==> src/rtl/rbf_pkg.sv <==
// rtl/rbf_pkg.sv - shared types and constants for the RBF decision accumulator
package rbf_pkg;

    // Width of one weighted kernel term arriving from the exp lookup stage
    localparam int TERM_W          = 10;
    localparam int DEFAULT_N_TERMS = 64;
    localparam int DEFAULT_SUM_W   = 16;

    typedef enum logic [1:0] {
        IDLE = 2'd0,
        ACC  = 2'd1,
        DONE = 2'd2
    } state_t;

endpackage

==> src/rtl/sat_add.sv <==
// rtl/sat_add.sv - saturating add of a 10-bit unsigned term into a SUM_W-bit sum
module sat_add
    import rbf_pkg::*;
#(
    parameter int SUM_W = DEFAULT_SUM_W
) (
    input  logic [SUM_W-1:0]  acc,
    input  logic [TERM_W-1:0] term,
    output logic [SUM_W-1:0]  sum
);

    logic [SUM_W:0] wide;

    // One extra bit catches the carry; any carry clamps to all ones
    always_comb begin
        wide = {1'b0, acc} + {{(SUM_W + 1 - TERM_W){1'b0}}, term};
        sum  = wide[SUM_W] ? {SUM_W{1'b1}} : wide[SUM_W-1:0];
    end

endmodule

==> src/rtl/rbf_accumulator.sv <==
// rtl/rbf_accumulator.sv - sums N_TERMS kernel terms and compares against a threshold
module rbf_accumulator
    import rbf_pkg::*;
#(
    parameter int N_TERMS = DEFAULT_N_TERMS,
    parameter int SUM_W   = DEFAULT_SUM_W
) (
    input  logic              clk,
    input  logic              rst_n,
    input  logic              start,
    input  logic [SUM_W-1:0]  thresh,
    input  logic              in_valid,
    input  logic [TERM_W-1:0] in_data,
    output logic              in_ready,
    output logic              busy,
    output logic [SUM_W-1:0]  sum_out,
    output logic              sum_valid,
    output logic              class_hit
);

    localparam int              CNT_W     = $clog2(N_TERMS + 1);
    localparam logic [CNT_W-1:0] LAST_IDX = CNT_W'(N_TERMS - 1);

    state_t             state;
    logic [SUM_W-1:0]   acc;
    logic [SUM_W-1:0]   acc_next;
    logic [SUM_W-1:0]   thr;
    logic [CNT_W-1:0]   cnt;

    // Ready depends on state alone so upstream never sees a valid->ready loop
    assign in_ready = (state == ACC);
    assign busy     = (state != IDLE);

    sat_add #(.SUM_W(SUM_W)) u_sat_add (
        .acc  (acc),
        .term (in_data),
        .sum  (acc_next)
    );

    // Control FSM with accumulator, term counter and registered result
    always_ff @(posedge clk or negedge rst_n) begin
        if (!rst_n) begin
            state     <= IDLE;
            acc       <= '0;
            cnt       <= '0;
            thr       <= '0;
            sum_out   <= '0;
            sum_valid <= 1'b0;
            class_hit <= 1'b0;
        end else begin
            sum_valid <= 1'b0;
            case (state)
                IDLE: begin
                    if (start) begin
                        acc   <= '0;
                        cnt   <= '0;
                        thr   <= thresh;
                        state <= ACC;
                    end
                end
                ACC: begin
                    if (in_valid) begin
                        acc <= acc_next;
                        cnt <= cnt + 1'b1;
                        if (cnt == LAST_IDX) begin
                            state <= DONE;
                        end
                    end
                end
                DONE: begin
                    sum_out   <= acc;
                    class_hit <= (acc >= thr);
                    sum_valid <= 1'b1;
                    state     <= IDLE;
                end
                default: begin
                    state <= IDLE;
                end
            endcase
        end
    end

endmodule

==> config.mk <==
export PLATFORM = ihp-sg13g2
export DESIGN_NAME = rbf_accumulator
export DESIGN_NICKNAME = d
export VERILOG_FILES = /design/src/rtl/rbf_pkg.sv /design/src/rtl/sat_add.sv /design/src/rtl/rbf_accumulator.sv
export SDC_FILE = /design/constraint.sdc
export NUM_CORES = 1
export LEC_CHECK = 0
export ABC_AREA = 0
export BUFFER_PORTS_ARGS = -buffer_cell sg13g2_buf_1
export CORE_MARGIN = 30
export CORE_UTILIZATION = 48
export CTS_BUF_LIST = sg13g2_buf_4
export DETAILED_ROUTE_END_ITERATION = 10
export GPL_TIMING_DRIVEN = 0
export PLACE_DENSITY = 0.7
export SLEW_MARGIN = 20
export SYNTH_ARGS = -nofsm -noshare
export SYNTH_HDL_FRONTEND = slang
export SYNTH_SLANG_ARGS = --single-unit
==> constraint.sdc <==
create_clock -name clk -period 2.6 [get_ports clk]
set_clock_uncertainty 0.2 [all_clocks]
set_input_delay 0.26 -clock clk [delete_from_list [all_inputs] [get_ports clk]]
set_output_delay 0.26 -clock clk [all_outputs]
set_load 0.05 [all_outputs]
==> ihp-sg13g2_excerpts/config.mk <==
# From ihp-sg13g2/config.mk (excerpt)
# A value set with ?= is a default, which the design's own settings replace.
export DONT_USE_CELLS += \
sg13g2_lgcp_1 \
sg13g2_sighold \
sg13g2_slgcp_1 \
sg13g2_dfrbp_2
export CORE_MARGIN ?= 17.5
export PLACE_DENSITY ?= 0.65
export MIN_ROUTING_LAYER    ?= Metal2
export MAX_ROUTING_LAYER    ?= Metal5
==> ihp-sg13g2_excerpts/tech.lef <==
# From ihp-sg13g2/lef/sg13g2_tech.lef (excerpt)
LAYER Metal2
  TYPE ROUTING ;
  DIRECTION VERTICAL ;
  PITCH 0.48 ;
  WIDTH 0.20 ;
END Metal2
LAYER Metal3
  TYPE ROUTING ;
  DIRECTION HORIZONTAL ;
  PITCH 0.42 ;
  WIDTH 0.20 ;
END Metal3
LAYER Metal4
  TYPE ROUTING ;
  DIRECTION VERTICAL ;
  PITCH 0.48 ;
  WIDTH 0.20 ;
END Metal4
LAYER Metal5
  TYPE ROUTING ;
  DIRECTION HORIZONTAL ;
  PITCH 0.42 ;
  WIDTH 0.20 ;
END Metal5
# From ihp-sg13g2/lef/sg13g2_stdcell.lef (excerpt)
SITE CoreSite
  CLASS CORE ;
  SIZE 0.48 BY 3.78 ;
END CoreSite
==> ihp-sg13g2_excerpts/setRC.tcl <==
# From ihp-sg13g2/setRC.tcl (excerpt)
# kohm/um and pF/um, for estimates until the routed wires are extracted.
set_layer_rc -layer Metal2 -resistance 2.53519E-03 -capacitance 1.69121E-04
set_layer_rc -layer Metal3 -resistance 1.54329E-03 -capacitance 1.82832E-04
set_layer_rc -layer Metal4 -resistance 6.31424E-04 -capacitance 1.66454E-04
set_layer_rc -layer Metal5 -resistance 6.84051E-04 -capacitance 8.57431E-05
set_wire_rc -signal -resistance 2.07259E-03 -capacitance 1.73072E-04
set_wire_rc -clock -resistance 2.48603E-03 -capacitance 1.44812E-04
==> ihp-sg13g2_excerpts/cells.lib <==
/* Excerpt of the cell library that the flow read, with its values unchanged. It holds, for a
   selection of cell families, the type with the most total area after synthesis of the first run.
   Some cells of the worst setup path after synthesis of the first run are included. Delay tables
   are given for some arcs of that path, cut to the rows and columns near its slews and loads. Of an
   arc's conditions, only those that set its delay on the path are kept. Other cells, attributes and
   tables are omitted. */
/* ihp-sg13g2/lib/sg13g2_stdcell_typ_1p20V_25C.lib */
library (sg13g2_stdcell_typ_1p20V_25C) {
  delay_model : table_lookup;
  capacitive_load_unit (1,pf);
  leakage_power_unit : "1pW";
  time_unit : "1ns";
  voltage_unit : "1V";
  nom_temperature : 25;
  nom_voltage : 1.2;
  operating_conditions (sg13g2_stdcell_typ_1p20V_25C) {
    process : 1;
    temperature : 25;
    voltage : 1.2;
  }
  lu_table_template (TIMING_DELAY_7x7ds1) {
    variable_1 : input_net_transition;
    variable_2 : total_output_net_capacitance;
  }
  cell (sg13g2_a21oi_2) {
    area : 14.5152;
    pin (Y) {
      direction : "output";
      function : "!((A1*A2)+B1)";
      timing () {
        related_pin : "B1";
        timing_sense : negative_unate;
        timing_type : combinational;
        when : "(A1 * !A2)";
        cell_rise (TIMING_DELAY_7x7ds1) {
          index_1 ("0.0186, 0.0966, 0.174");
          index_2 ("0.001, 0.0468");
          values ( \
            "0.0401992, 0.177198", \
            "0.0660543, 0.212434", \
            "0.0811689, 0.246335" \
          );
        }
      }
    }
    pin (A1) {
      direction : "input";
      capacitance : 0.00581304;
    }
    pin (A2) {
      direction : "input";
      capacitance : 0.00608028;
    }
    pin (B1) {
      direction : "input";
      capacitance : 0.00564011;
    }
  }
  cell (sg13g2_and2_2) {
    area : 10.8864;
    pin (X) {
      direction : "output";
      function : "(A*B)";
      timing () {
        related_pin : "B";
        timing_sense : positive_unate;
        timing_type : combinational;
        cell_fall (TIMING_DELAY_7x7ds1) {
          index_1 ("0.0186, 0.0966, 0.174");
          index_2 ("0.001, 0.0468, 0.078");
          values ( \
            "0.074497, 0.139171, 0.174708", \
            "0.114146, 0.179688, 0.215261", \
            "0.142229, 0.209803, 0.245501" \
          );
        }
      }
    }
    pin (A) {
      direction : "input";
      capacitance : 0.00253864;
    }
    pin (B) {
      direction : "input";
      capacitance : 0.00255322;
    }
  }
  cell (sg13g2_buf_4) {
    area : 14.5152;
    pin (X) {
      direction : "output";
      function : "A";
      timing () {
        related_pin : "A";
        timing_sense : positive_unate;
        timing_type : combinational;
        cell_fall (TIMING_DELAY_7x7ds1) {
          index_1 ("0.0186, 0.0966");
          index_2 ("0.001, 0.0936");
          values ( \
            "0.0624446, 0.126646", \
            "0.0998451, 0.165055" \
          );
        }
      }
    }
    pin (A) {
      direction : "input";
      capacitance : 0.00370215;
    }
  }
  cell (sg13g2_dfrbpq_1) {
    area : 48.9888;
    cell_leakage_power : 510.516;
    pin (Q) {
      direction : "output";
      function : "IQ";
    }
    pin (CLK) {
      direction : "input";
      capacitance : 0.00276968;
    }
    pin (D) {
      direction : "input";
      capacitance : 0.00141962;
    }
    pin (RESET_B) {
      direction : "input";
      capacitance : 0.00508666;
    }
    ff (IQ,IQN) {
      clear : "RESET_B'";
      clocked_on : "CLK";
      next_state : "D";
    }
  }
  cell (sg13g2_mux2_1) {
    area : 18.144;
    cell_leakage_power : 246.339;
    pin (X) {
      direction : "output";
      function : "(!S*A0)+(S*A1)";
    }
    pin (A0) {
      direction : "input";
      capacitance : 0.00278055;
    }
    pin (A1) {
      direction : "input";
      capacitance : 0.00288461;
    }
    pin (S) {
      direction : "input";
      capacitance : 0.00505031;
    }
  }
  cell (sg13g2_nand2_1) {
    area : 7.2576;
    cell_leakage_power : 81.2456;
    pin (Y) {
      direction : "output";
      function : "!(A*B)";
    }
    pin (A) {
      direction : "input";
      capacitance : 0.00288593;
    }
    pin (B) {
      direction : "input";
      capacitance : 0.00297812;
    }
  }
  cell (sg13g2_nand3_1) {
    area : 9.072;
    pin (Y) {
      direction : "output";
      function : "!(A*B*C)";
      timing () {
        related_pin : "B";
        timing_sense : negative_unate;
        timing_type : combinational;
        cell_fall (TIMING_DELAY_7x7ds1) {
          index_1 ("0.0966, 0.174");
          index_2 ("0.001, 0.0234");
          values ( \
            "0.0793009, 0.223065", \
            "0.0964369, 0.254611" \
          );
        }
      }
    }
    pin (A) {
      direction : "input";
      capacitance : 0.00287977;
    }
    pin (B) {
      direction : "input";
      capacitance : 0.00300949;
    }
    pin (C) {
      direction : "input";
      capacitance : 0.00297917;
    }
  }
  cell (sg13g2_nor2_2) {
    area : 10.8864;
    pin (Y) {
      direction : "output";
      function : "!(A+B)";
      timing () {
        related_pin : "A";
        timing_sense : negative_unate;
        timing_type : combinational;
        cell_rise (TIMING_DELAY_7x7ds1) {
          index_1 ("0.0186, 0.0966");
          index_2 ("0.001, 0.0234, 0.039");
          values ( \
            "0.0393946, 0.106203, 0.15156", \
            "0.0627281, 0.136898, 0.183051" \
          );
        }
      }
    }
    pin (A) {
      direction : "input";
      capacitance : 0.00580332;
    }
    pin (B) {
      direction : "input";
      capacitance : 0.00560432;
    }
  }
  cell (sg13g2_nor4_1) {
    area : 10.8864;
    pin (Y) {
      direction : "output";
      function : "!(A+B+C+D)";
      timing () {
        related_pin : "A";
        timing_sense : negative_unate;
        timing_type : combinational;
        cell_fall (TIMING_DELAY_7x7ds1) {
          index_1 ("0.0186, 0.0966");
          index_2 ("0.001, 0.0234");
          values ( \
            "0.0294734, 0.0841917", \
            "0.0639679, 0.132061" \
          );
        }
      }
    }
    pin (A) {
      direction : "input";
      capacitance : 0.00298675;
    }
    pin (B) {
      direction : "input";
      capacitance : 0.003003;
    }
    pin (C) {
      direction : "input";
      capacitance : 0.00297233;
    }
    pin (D) {
      direction : "input";
      capacitance : 0.00283259;
    }
  }
  cell (sg13g2_o21ai_1) {
    area : 9.072;
    cell_leakage_power : 126.64;
    pin (Y) {
      direction : "output";
      function : "!((A1+A2)*B1)";
    }
    pin (A1) {
      direction : "input";
      capacitance : 0.00337155;
    }
    pin (A2) {
      direction : "input";
      capacitance : 0.0033406;
    }
    pin (B1) {
      direction : "input";
      capacitance : 0.00320963;
    }
  }
  cell (sg13g2_or4_1) {
    area : 14.5152;
    pin (X) {
      direction : "output";
      function : "(A+B+C+D)";
      timing () {
        related_pin : "B";
        timing_sense : positive_unate;
        timing_type : combinational;
        cell_fall (TIMING_DELAY_7x7ds1) {
          index_1 ("0.0186, 0.0966, 0.174");
          index_2 ("0.001, 0.0234");
          values ( \
            "0.181325, 0.268258", \
            "0.207851, 0.294941", \
            "0.227657, 0.315357" \
          );
        }
      }
    }
    pin (A) {
      direction : "input";
      capacitance : 0.00258785;
    }
    pin (B) {
      direction : "input";
      capacitance : 0.00249715;
    }
    pin (C) {
      direction : "input";
      capacitance : 0.00246439;
    }
    pin (D) {
      direction : "input";
      capacitance : 0.00238229;
    }
  }
}
# ---- The excerpt's cells in the synthesized netlist of the first run
# cell_type count area_um2
set synth_cells_by_type {}
lappend synth_cells_by_type {dfrbpq_1 59 2890.3}
lappend synth_cells_by_type {mux2_1 18 326.6}
lappend synth_cells_by_type {o21ai_1 35 317.5}
lappend synth_cells_by_type {nand2_1 38 275.8}
lappend synth_cells_by_type {nand3_1 14 127.0}
lappend synth_cells_by_type {nor4_1 8 87.1}
lappend synth_cells_by_type {or4_1 2 29.0}
lappend synth_cells_by_type {nor2_2 2 21.8}
lappend synth_cells_by_type {a21oi_2 1 14.5}
lappend synth_cells_by_type {buf_4 1 14.5}
lappend synth_cells_by_type {and2_2 1 10.9}
lappend synth_cells_by_type {{other types (20)} 153 1478.5}
lappend synth_cells_by_type {{all cells} 332 5593.6}

# ---- Cell delays on the worst setup path before layout of the first run
# OpenSTA, ideal clock, no wires.
dict set report synth_launch {
  kind {input to register}
  input_arrival_ns 0.2600
}
# cell_type pins edges in_slew_ns fanout load_pF arc_delay_ns t_out_ns
set synth_arcs {}
lappend synth_arcs {and2_2 B->X fall->fall 0.0000 3 0.0083 0.0754 0.3354}
lappend synth_arcs {or2_1 A->X fall->fall 0.0296 3 0.0085 0.1186 0.4539}
lappend synth_arcs {or4_1 B->X fall->fall 0.0442 1 0.0055 0.2075 0.6614}
lappend synth_arcs {a21oi_2 B1->Y fall->rise 0.0501 5 0.0144 0.0918 0.7533}
lappend synth_arcs {nor4_1 A->Y rise->fall 0.0899 1 0.0026 0.0657 0.8190}
lappend synth_arcs {or4_1 A->X fall->fall 0.0454 2 0.0116 0.2365 1.0555}
lappend synth_arcs {nor2_2 A->Y fall->rise 0.0695 7 0.0215 0.1203 1.1758}
lappend synth_arcs {nand3_1 B->Y rise->fall 0.1119 1 0.0036 0.0993 1.2751}
lappend synth_arcs {buf_4 A->X fall->fall 0.0757 9 0.0277 0.1086 1.3837}
lappend synth_arcs {a221oi_1 B1->Y fall->rise 0.0375 1 0.0014 0.1056 1.4892}
dict set report synth_capture {
  t_arrival_ns 1.4892
  required_ns 2.2616
  setup_slack_ns 0.7724
}

==> flow_metrics.py, run 1 <==
metrics = {
    "sta": {
        "worst_pin_slew_ns": 0.2584,
        "finalSetupViolCount": 0,
        "drv_slew": 0,
        "period_minus_slack_ns": 2.207,
        "max_slew_margin_pct": 89.69,
        "max_freq_mhz": 453.2,
        "period_share_pct": 84.87,
        "drv_fanout": 1,
        "holdWs_ns": 0.06511,
        "rsz0062_at_grt": "no",
        "hold_viol": 0,
        "tns_ns": 0,
    },
    "die": {
        "initial_core_util_pct": 49.15,
        "row_count": 28,
        "taps": 0,
        "core_um2": 11380,
        "die_x_um": 168.0,
        "die_h_um": 168.0,
        "dieArea_um2": 28210,
        "io_pins": 50,
    },
    "logic_synthesis": {
        "netlist_top_cells_area": "dfrbpq_1 (52%), mux2_1 (5.8%), o21ai_1 (5.7%)",
        "synth_flop_cell": "dfrbpq_1",
        "syn_nets": 362,
        "synth.distinct_cells": 31,
        "syn_area_um2": 5594,
        "ys_top_cells_by_count": "dfrbpq_1 (59), nand2_1 (38), o21ai_1 (35)",
        "post-synth-top-count-cell": "dfrbpq_1",
        "yosys.area.top_type": "dfrbpq_1",
        "yosysSeqAreaShare_pct": 51.67,
        "synth_seq_cells": 59,
        "syn_avg_cell_area_um2": 16.85,
        "synth.top_cell.area_share_pct": 51.67,
        "postSynthCellCount": 332,
        "ys_warn_count": 1,
    },
    "placement": {
        "portBuffers": 49,
        "gp_congestion": 0.4967,
        "dp_hpwl_um": 9141,
        "placed_area_um2": 6095,
    },
    "clocking": {
        "cts_resized": 0,
        "cts_tree": "built",
        "path_clk_slew_ns": 0.04,
        "clockRootBuffer": "buf_4",
        "clock-sinks": 59,
        "cts_buffers": 17,
        "cts_hold_repair.buffers": 17,
        "cts_setup_buffers": 0,
        "cts-htree-levels": 4,
        "clock_path_buffers": 2,
        "clk_latency_ns": 0.28,
    },
    "setup_path": {
        "r2r_start": "acc[0]",
        "slowest_stage": "dfrbpq_1",
        "cp.required_ns": 2.53,
        "critical_path.max_fanout": 8,
        "arrival_ns": 2.14,
        "end_kind": "register",
        "endpoint": "acc[6]",
        "r2r_end": "acc[6]",
        "startpoint_type": "register",
        "r2r_slack_ns": 0.39,
        "cp-startpoint": "acc[0]",
        "r2r_cells": 11,
        "cp_cell_sequence": "nand3_1, a221oi_1, o21ai_1, a21oi_2, nor4_1, or4_1, nor2_2, nand3_1, buf_4, buf_1, a221oi_1",
        "slowest_delay_ns": 0.27,
        "critPathKind": "reg2reg",
    },
    "power_and_ir_drop": {
        "powerDensity_nw_per_um2": 428.3,
        "peakVddDrop_mv": 7.739,
        "leakagePower_nw": 330.8,
        "power_mw": 2.846,
    },
    "worst_hold_path": {
        "hold_path_class": "in2reg",
    },
    "routing": {
        "vias_per_cell": 6.025,
        "drt-total-wl_um": 11590,
        "ant_nets": 0,
        "dr_wl_metal4_um": 325,
        "vias": 2651,
        "metal2_length_um": 5986,
        "detail_route.wl_per_cell_um": 26.33,
        "detail_route.first_pass.iterations": 4,
        "drt_iter0_drc": 244,
        "post-route-drc-count": 0,
        "dr_wl_metal3_um": 5273,
    },
    "global_routing": {
        "grt_pass1_vias": 2717,
        "grt_pass1_wl_um": 18110,
        "antenna_found_initial": 0,
        "grt_max_degree": 17,
        "overflow": 0,
        "track_usage_pct": 5.717,
    },
    "final_layout": {
        "drive_above_1_share_pct": 5.682,
        "nNetsFinal": 467,
        "stdcell_area_um2": 6646,
        "diodes": 0,
        "area_delta_synth_final_pct": 18.81,
    },
    "outcome": {
        "status": "finished, violations left",
        "violations": "max-fanout violations",
    },
    "flow_run": {
        "cap_violations": 0,
    },
}
## metal layers
| metal | vias up | GRT usage [%] | share of wire, % |
|---|---|---|---|
| Metal4 | 0 | 0.1892 | 2.8 |
| Metal1 | 1421 | - | - |
| Metal3 | 49 | 8.935 | 46 |
| Metal2 | 1181 | 14.36 | 52 |
| Metal5 | - | 0 | 0 |
## worst max-delay path, delay by kind of cell (launching register included)
| family | cells | cell delay, ns |
|---|---|---|
| compound gates | 4 | 0.62 |
| simple gates | 5 | 0.73 |
| flops | 1 | 0.27 |
| buf+inv | 2 | 0.25 |
## cell families (layout without fill, tap and decap cells)
group	count (synthesis)	in the layout	share of synthesized area, %
XOR/XNOR	22	22	5.709
buffers and inverters	31	139	3.471
AND/OR/NAND/NOR	138	138	21.57
AO/OA/AOI/OAI	64	64	11.74
flip-flops	59	59	51.67
multiplexers	18	18	5.839
## layout make-up
cell class / instances / area [um^2]
clock buffers: 17 / 246.8
fillers: 615 / 4734
multi-input cells: 242 / 2509
flip-flops and latches: 59 / 2890
clock inverters: 5 / 27.22
plain buffers: 10 / 79.83
inverters: 21 / 114.3
repair buffers: 86 / 778.4
## through the flow
| stage | cells | setup WS, ns | util, % |
|---|---|---|---|
| 3_3_place_gp | 381 | 0.4576 | 52.28 |
| 3_5_place_dp | 401 | 0.2944 | 53.56 |
| 6_report | 440 | 0.3934 | 58.40 |
| 2_1_floorplan | 332 | 0.7724 | - |
| 4_1_cts | 440 | 0.3793 | 58.40 |
| 5_1_grt | 440 | 0.2539 | 58.40 |
## worst min-delay path by stage
stage	slack, ns	cells after the start	to	startpoint
2_1_floorplan	0.09	2	thr[13]	thr[13]
3_3_place_gp	0.07	2	sum_out[9]	sum_out[9]
3_5_place_dp	0.07	2	sum_out[9]	sum_out[9]
4_1_cts	0.05	4	state[1]	in_valid
5_1_grt	0.05	4	state[1]	in_valid
6_report	0.07	4	state[1]	in_valid
## cells in the final DEF, fill, tap and decap left out, types with 3 or more instances in the layout
master         netlist  layout
buf_1                9      78
dfrbpq_1            59      59
nand2_1             38      38
o21ai_1             35      35
nor2_1              29      29
inv_1               21      26
mux2_1              18      18
buf_4                1      18
dlygate4sd3_1        0      17
nand3_1             14      14
nand2b_1            13      13
xnor2_1             13      13
a21oi_1             11      11
a221oi_1            10      10
nor3_1               9       9
xor2_1               9       9
nor4_1               8       8
a22oi_1              5       5
or2_1                5       5
nand4_1              4       4
nor2b_1              3       3
and2_1               3       3
## flip-flops by register name (all words and copies together) (netlist names)
signal     flops
cnt            7
sum_out       16
acc           16
state          2
class_hit      1
sum_valid      1
thr           16
## report_power, final
group / switching, mW / internal (mW) / total (mW)
combinational: 0.357 / 0.328 / 0.685
sequential: 0.162 / 1.54 / 1.71
clock: 0.213 / 0.243 / 0.456
(Power assumes the default switching activity.)
==> run 2: changes to the inputs <==
- PLACE_DENSITY: 0.7 -> 0.73
- clock period: 2.6 -> 2 ns (I/O delays scaled with it)
==> flow_metrics.py, run 2 (synthesis gave the netlist of run 1 again) <==
metrics = {
    "setup_path": {
        "end_kind": "register",
        "r2r_slack_ns": 0.02,
        "startpoint_type": "register",
        "critPathKind": "reg2reg",
        "arrival_ns": 1.94,
        "cp.required_ns": 1.96,
        "critical_path.max_fanout": 5,
        "cp_cell_sequence": "a22oi_1, o21ai_1, nand3_1, a21oi_2, nor4_1, or4_1, buf_1, nor3_2, buf_2, nand4_1, and3_1",
        "slowest_delay_ns": 0.24,
        "slowest_stage": "or4_1",
    },
    "global_routing": {
        "grt_pass1_vias": 2776,
        "grt_max_degree": 17,
        "overflow": 0,
        "grt_pass1_wl_um": 18120,
        "track_usage_pct": 5.690,
        "antenna_found_initial": 0,
    },
    "clocking": {
        "clock_path_buffers": 2,
        "clock-sinks": 59,
        "cts_tree": "built",
        "path_clk_slew_ns": 0.04,
        "cts_buffers": 17,
        "cts-htree-levels": 4,
        "clk_latency_ns": 0.28,
        "clockRootBuffer": "buf_4",
    },
    "sta": {
        "worst_pin_slew_ns": 0.2488,
        "period_minus_slack_ns": 1.981,
        "rsz0062_at_grt": "yes",
        "finalSetupViolCount": 0,
        "max_slew_margin_pct": 90.08,
        "period_share_pct": 99.07,
        "drv_slew": 0,
        "drv_fanout": 1,
        "hold_viol": 0,
        "max_freq_mhz": 504.7,
    },
    "power_and_ir_drop": {
        "peakVddDrop_mv": 6.320,
        "leakagePower_nw": 325.1,
        "combinationalPowerShare_pct": 25.4,
        "p_int_mw": 2.786,
        "pwr-share-clk_pct": 15.8,
        "powerDensity_nw_per_um2": 558.1,
        "p_sw_uw": 986.3,
        "swShare_pct": 26.14,
        "seqPwrFrac_pct": 58.9,
    },
    "final_layout": {
        "diodes": 0,
        "drive_above_1_share_pct": 7.080,
        "final_util_pct": 59.41,
        "nNetsFinal": 479,
        "fillCellCount": 604,
        "stdcell_area_um2": 6760,
        "reg.largest.list": "acc x16, sum_out x16, thr x16",
        "mostFrequentLayoutCells": "buf_1 (87), dfrbpq_1 (56), nand2_1 (38)",
        "area_delta_synth_final_pct": 20.86,
        "final_common_cell": "buf_1",
    },
    "routing": {
        "drt-total-wl_um": 11690,
        "detail_route.first_pass.iterations": 4,
        "ant_nets": 0,
        "vias_per_cell": 6.015,
        "drt_iter0_drc": 188,
        "vias": 2719,
        "detail_route.wl_per_cell_um": 25.85,
        "post-route-drc-count": 0,
    },
    "placement": {
        "dp_hpwl_um": 9225,
        "placed_area_um2": 6095,
        "gp_congestion": 0.5036,
        "portBuffers": 49,
    },
    "die": {
        "taps": 0,
        "initial_core_util_pct": 49.15,
        "io_pins": 50,
        "die_h_um": 168.0,
        "die_x_um": 168.0,
        "dieArea_um2": 28210,
        "row_count": 28,
        "core_um2": 11380,
    },
    "flow_run": {
        "cap_violations": 0,
    },
    "outcome": {
        "violations": "max-fanout violations",
        "status": "finished, violations left",
    },
    "worst_hold_path": {
        "hold_path_class": "in2async",
    },
}
run 2: layout make-up:
class	count	area (um^2)	share of cell area, %
inverter	21	117.9	1.744
sequential	59	2896	42.83
timing repair buffer	98	883.6	13.07
multi-input combinational	242	2509	37.12
clock buffer	17	246.8	3.650
buffer	10	79.83	1.181
clock inverter	5	27.22	0.4026
run 2: path summary, 6_finish.rpt:
path,depth (start not counted),end,startpoint
setup / recovery,11,acc[14],acc[1]
hold / removal,2,cnt[5],rst_n
setup reg to reg,11,acc[14],acc[1]
hold reg to reg,2,sum_out[1],sum_out[1]
max in group asynchronous,4,sum_out[1],rst_n
min in group clk,2,sum_out[1],sum_out[1]
run 2: metrics by stage:
stage / setup slack (ns) / setup TNS, ns / hold slack, ns / power (mW) / cells
4_1_cts: 0.02453 / 0 / 0.03861 / 3.731 / 442
6_report: 0.01851 / 0 / 0.07485 / 3.773 / 452
2_1_floorplan: 0.2225 / 0 / 0.08114 / 2.849 / 332
3_5_place_dp: -0.2266 / -1.284 / 0.07553 / 3.106 / 401
5_1_grt: -0.08513 / -0.3457 / 0.08482 / 3.972 / 452
3_3_place_gp: -0.08633 / -4.311 / 0.07078 / 3.049 / 381
run 2: power by group through the flow:
stage | sequential (mW) | clock, mW | combinational [mW]
4_1_cts | 2.22 | 0.608 | 0.903
2_1_floorplan | 2.16 | 0 | 0.685
3_5_place_dp | 2.23 | 0 | 0.872
5_1_grt | 2.25 | 0.652 | 1.07
3_3_place_gp | 2.23 | 0 | 0.820
6_report | 2.22 | 0.595 | 0.958
run 2: critical path, delay by kind of cell, from the launching register on:
kind            cells  cell delay (ns)
buf+inv             2             0.22
simple gates        6             0.84
flops               1             0.22
compound gates      3             0.37
run 2: layer usage:
| metal | vias to the layer above | routed length, um | GRT usage [%] | share of wire, % |
|---|---|---|---|---|
| Metal1 | 1446 | - | - | - |
| Metal2 | 1200 | 6222 | 14.25 | 53 |
| Metal3 | 73 | 4986 | 8.837 | 43 |
| Metal4 | 0 | 477 | 0.2995 | 4.1 |
| Metal5 | - | 0 | 0 | 0 |
run 2: repair_timing:
item,4_1_cts,5_1_grt
resized for setup,2,6
setup endpoints to repair,11,14
endpoints found under the hold margin,19,0
pin swaps,2,9
hold buffers,18,0
gates cloned,0,0
setup buffers,1,10
==> run 3: changes to the inputs <==
- CORE_UTILIZATION: 48 -> 52
- CTS_BUF_LIST: sg13g2_buf_4 -> sg13g2_buf_2 sg13g2_buf_4 sg13g2_buf_8
- PLACE_DENSITY: 0.73 -> 0.78
==> flow_metrics.py, run 3 (synthesis gave the netlist of run 1 again) <==
metrics = {
    "sta": {
        "max_freq_mhz": 513.8,
        "drv_fanout": 1,
        "holdWs_ns": 0.03410,
        "period_share_pct": 97.32,
        "tns_ns": 0,
        "period_minus_slack_ns": 1.946,
        "drv_slew": 0,
        "worst_pin_slew_ns": 0.2531,
        "max_slew_margin_pct": 89.91,
        "hold_viol": 0,
        "finalSetupViolCount": 0,
        "fin_ws_ns": 0.05367,
        "rsz0062_at_grt": "yes",
    },
    "power_and_ir_drop": {
        "leakagePower_nw": 266.7,
        "p_int_mw": 3.087,
        "power_mw": 4.178,
        "seqPwrFrac_pct": 53.5,
        "swShare_pct": 26.10,
        "pwr-share-clk_pct": 22.9,
        "peakVddDrop_mv": 15.55,
        "powerDensity_nw_per_um2": 598.2,
        "combinationalPowerShare_pct": 23.6,
        "p_sw_mw": 1.091,
    },
    "die": {
        "core_um2": 10530,
        "dieArea_um2": 26800,
        "die_x_um": 163.7,
        "taps": 0,
        "io_pins": 50,
        "row_count": 27,
        "initial_core_util_pct": 53.11,
        "die_h_um": 163.7,
    },
    "setup_path": {
        "slowest_delay_ns": 0.25,
        "slowest_stage": "or4_1",
        "cp_cell_sequence": "a22oi_1, o21ai_1, nand3_1, a21oi_2, nor4_2, or4_1, nor3_2, nand2b_1, a221oi_1",
        "startpoint_type": "register",
        "critical_path.max_fanout": 6,
        "critical_path.top_delay_family": "simple AND/OR/NAND/NOR gates",
        "critical_path_buf_inv_count": 0,
        "end_kind": "register",
        "arrival_ns": 1.93,
        "cp.required_ns": 1.98,
        "critPathKind": "reg2reg",
    },
    "placement": {
        "dp_hpwl_um": 9060,
        "placed_area_um2": 6095,
        "gp_congestion": 0.4794,
        "dp_cells": 401,
        "portBuffers": 49,
        "dp_slack_ns": -0.2538,
    },
    "flow_run": {
        "cap_violations": 0,
    },
    "final_layout": {
        "mostFrequentLayoutCells": "buf_1 (87), dfrbpq_1 (54), nand2_1 (38)",
        "diodes": 0,
        "reg.largest.list": "acc x16, sum_out x16, thr x16",
        "final_util_pct": 66.32,
        "stdcell_count": 452,
        "stdcell_area_um2": 6985,
        "area_delta_synth_final_pct": 24.88,
        "drive_above_1_share_pct": 8.407,
        "final_common_cell": "buf_1",
        "nNetsFinal": 479,
    },
    "outcome": {
        "status": "finished, violations left",
        "violations": "max-fanout violations",
    },
    "worst_hold_path": {
        "hold_path_class": "in2reg",
    },
    "routing": {
        "vias_per_cell": 6.409,
        "detail_route.first_pass.iterations": 4,
        "detail_route.wl_per_cell_um": 27.59,
        "drt_iter0_drc": 181,
        "post-route-drc-count": 0,
        "ant_nets": 0,
        "drt-total-wl_um": 12470,
        "vias": 2897,
    },
    "clocking": {
        "cts_tree": "built",
        "cts_buffers": 17,
        "cts-htree-levels": 4,
        "path_clk_slew_ns": 0.03,
        "clockRootBuffer": "buf_4",
        "clock-sinks": 59,
        "clock_path_buffers": 2,
        "clk_latency_ns": 0.33,
    },
    "global_routing": {
        "overflow": 0,
        "grt_pass1_wl_um": 18550,
        "antenna_found_initial": 0,
        "grt_max_degree": 17,
        "grt-busiest-layer": "Metal2",
        "grtUsagemetal2_pct": 15.36,
        "grt_pass1_vias": 2874,
        "use_metal4_pct": 0.1699,
        "track_usage_pct": 6.190,
        "metal3_usage_pct": 9.858,
    },
}
[run 3: cell count changes in the layout (fill, tap and decap cells not counted), moves of 2 or more]
cell	previous run	this run
buf_4	19	2
buf_8	0	16
dfrbpq_1	56	54
dfrbpq_2	3	5
nor4_1	8	5
nor4_2	0	3
[run 3: worst paths after layout]
kind	startpoint	end	slack, ns	depth (start not counted)
max	acc[1]	acc[13]	0.05	9
min	in_data[4]	acc[4]	0.03	5
max reg2reg	acc[1]	acc[13]	0.05	9
min reg2reg	sum_out[7]	sum_out[7]	0.08	2
max in group asynchronous	rst_n	acc[11]	1.03	4
min in group asynchronous	rst_n	cnt[6]	0.07	2
[run 3: power by group through the flow]
stage | sequential (mW) | combinational [mW] | clock [mW]
floorplan | 2.16 | 0.685 | 0
detailed placement | 2.23 | 0.861 | 0
finish | 2.24 | 0.988 | 0.955
CTS | 2.22 | 0.905 | 0.971
global route | 2.26 | 1.08 | 1.02
global placement | 2.23 | 0.813 | 0
[run 3: per-layer routing]
metal,wire length [um],part of all wire (%)
Metal2,6497,52
Metal3,5368,43
Metal4,606,4.9
Metal5,0,0
[run 3: layout make-up]
class                      count  area, um^2
buffer                        10       79.83
clock buffer                  17       391.9
sequential                    59        2899
fill                         514        3547
multi-input combinational    242        2547
clock inverter                 5       27.22
timing repair buffer          98       921.7
inverter                      21       117.9
[run 3: tightest hold or removal path, stage by stage]
cell and delay, ns:
buf_1 0.08, xnor2_1 0.08, nor2_1 0.04, xnor2_1 0.08, o21ai_1 0.05
[run 3: repair_timing]
action,CTS,global route
hold buffers,19,0
pin swaps,3,12
resized for setup,2,14
endpoints found under the setup margin,10,10
endpoints found under the hold margin,20,0
setup buffers,3,7
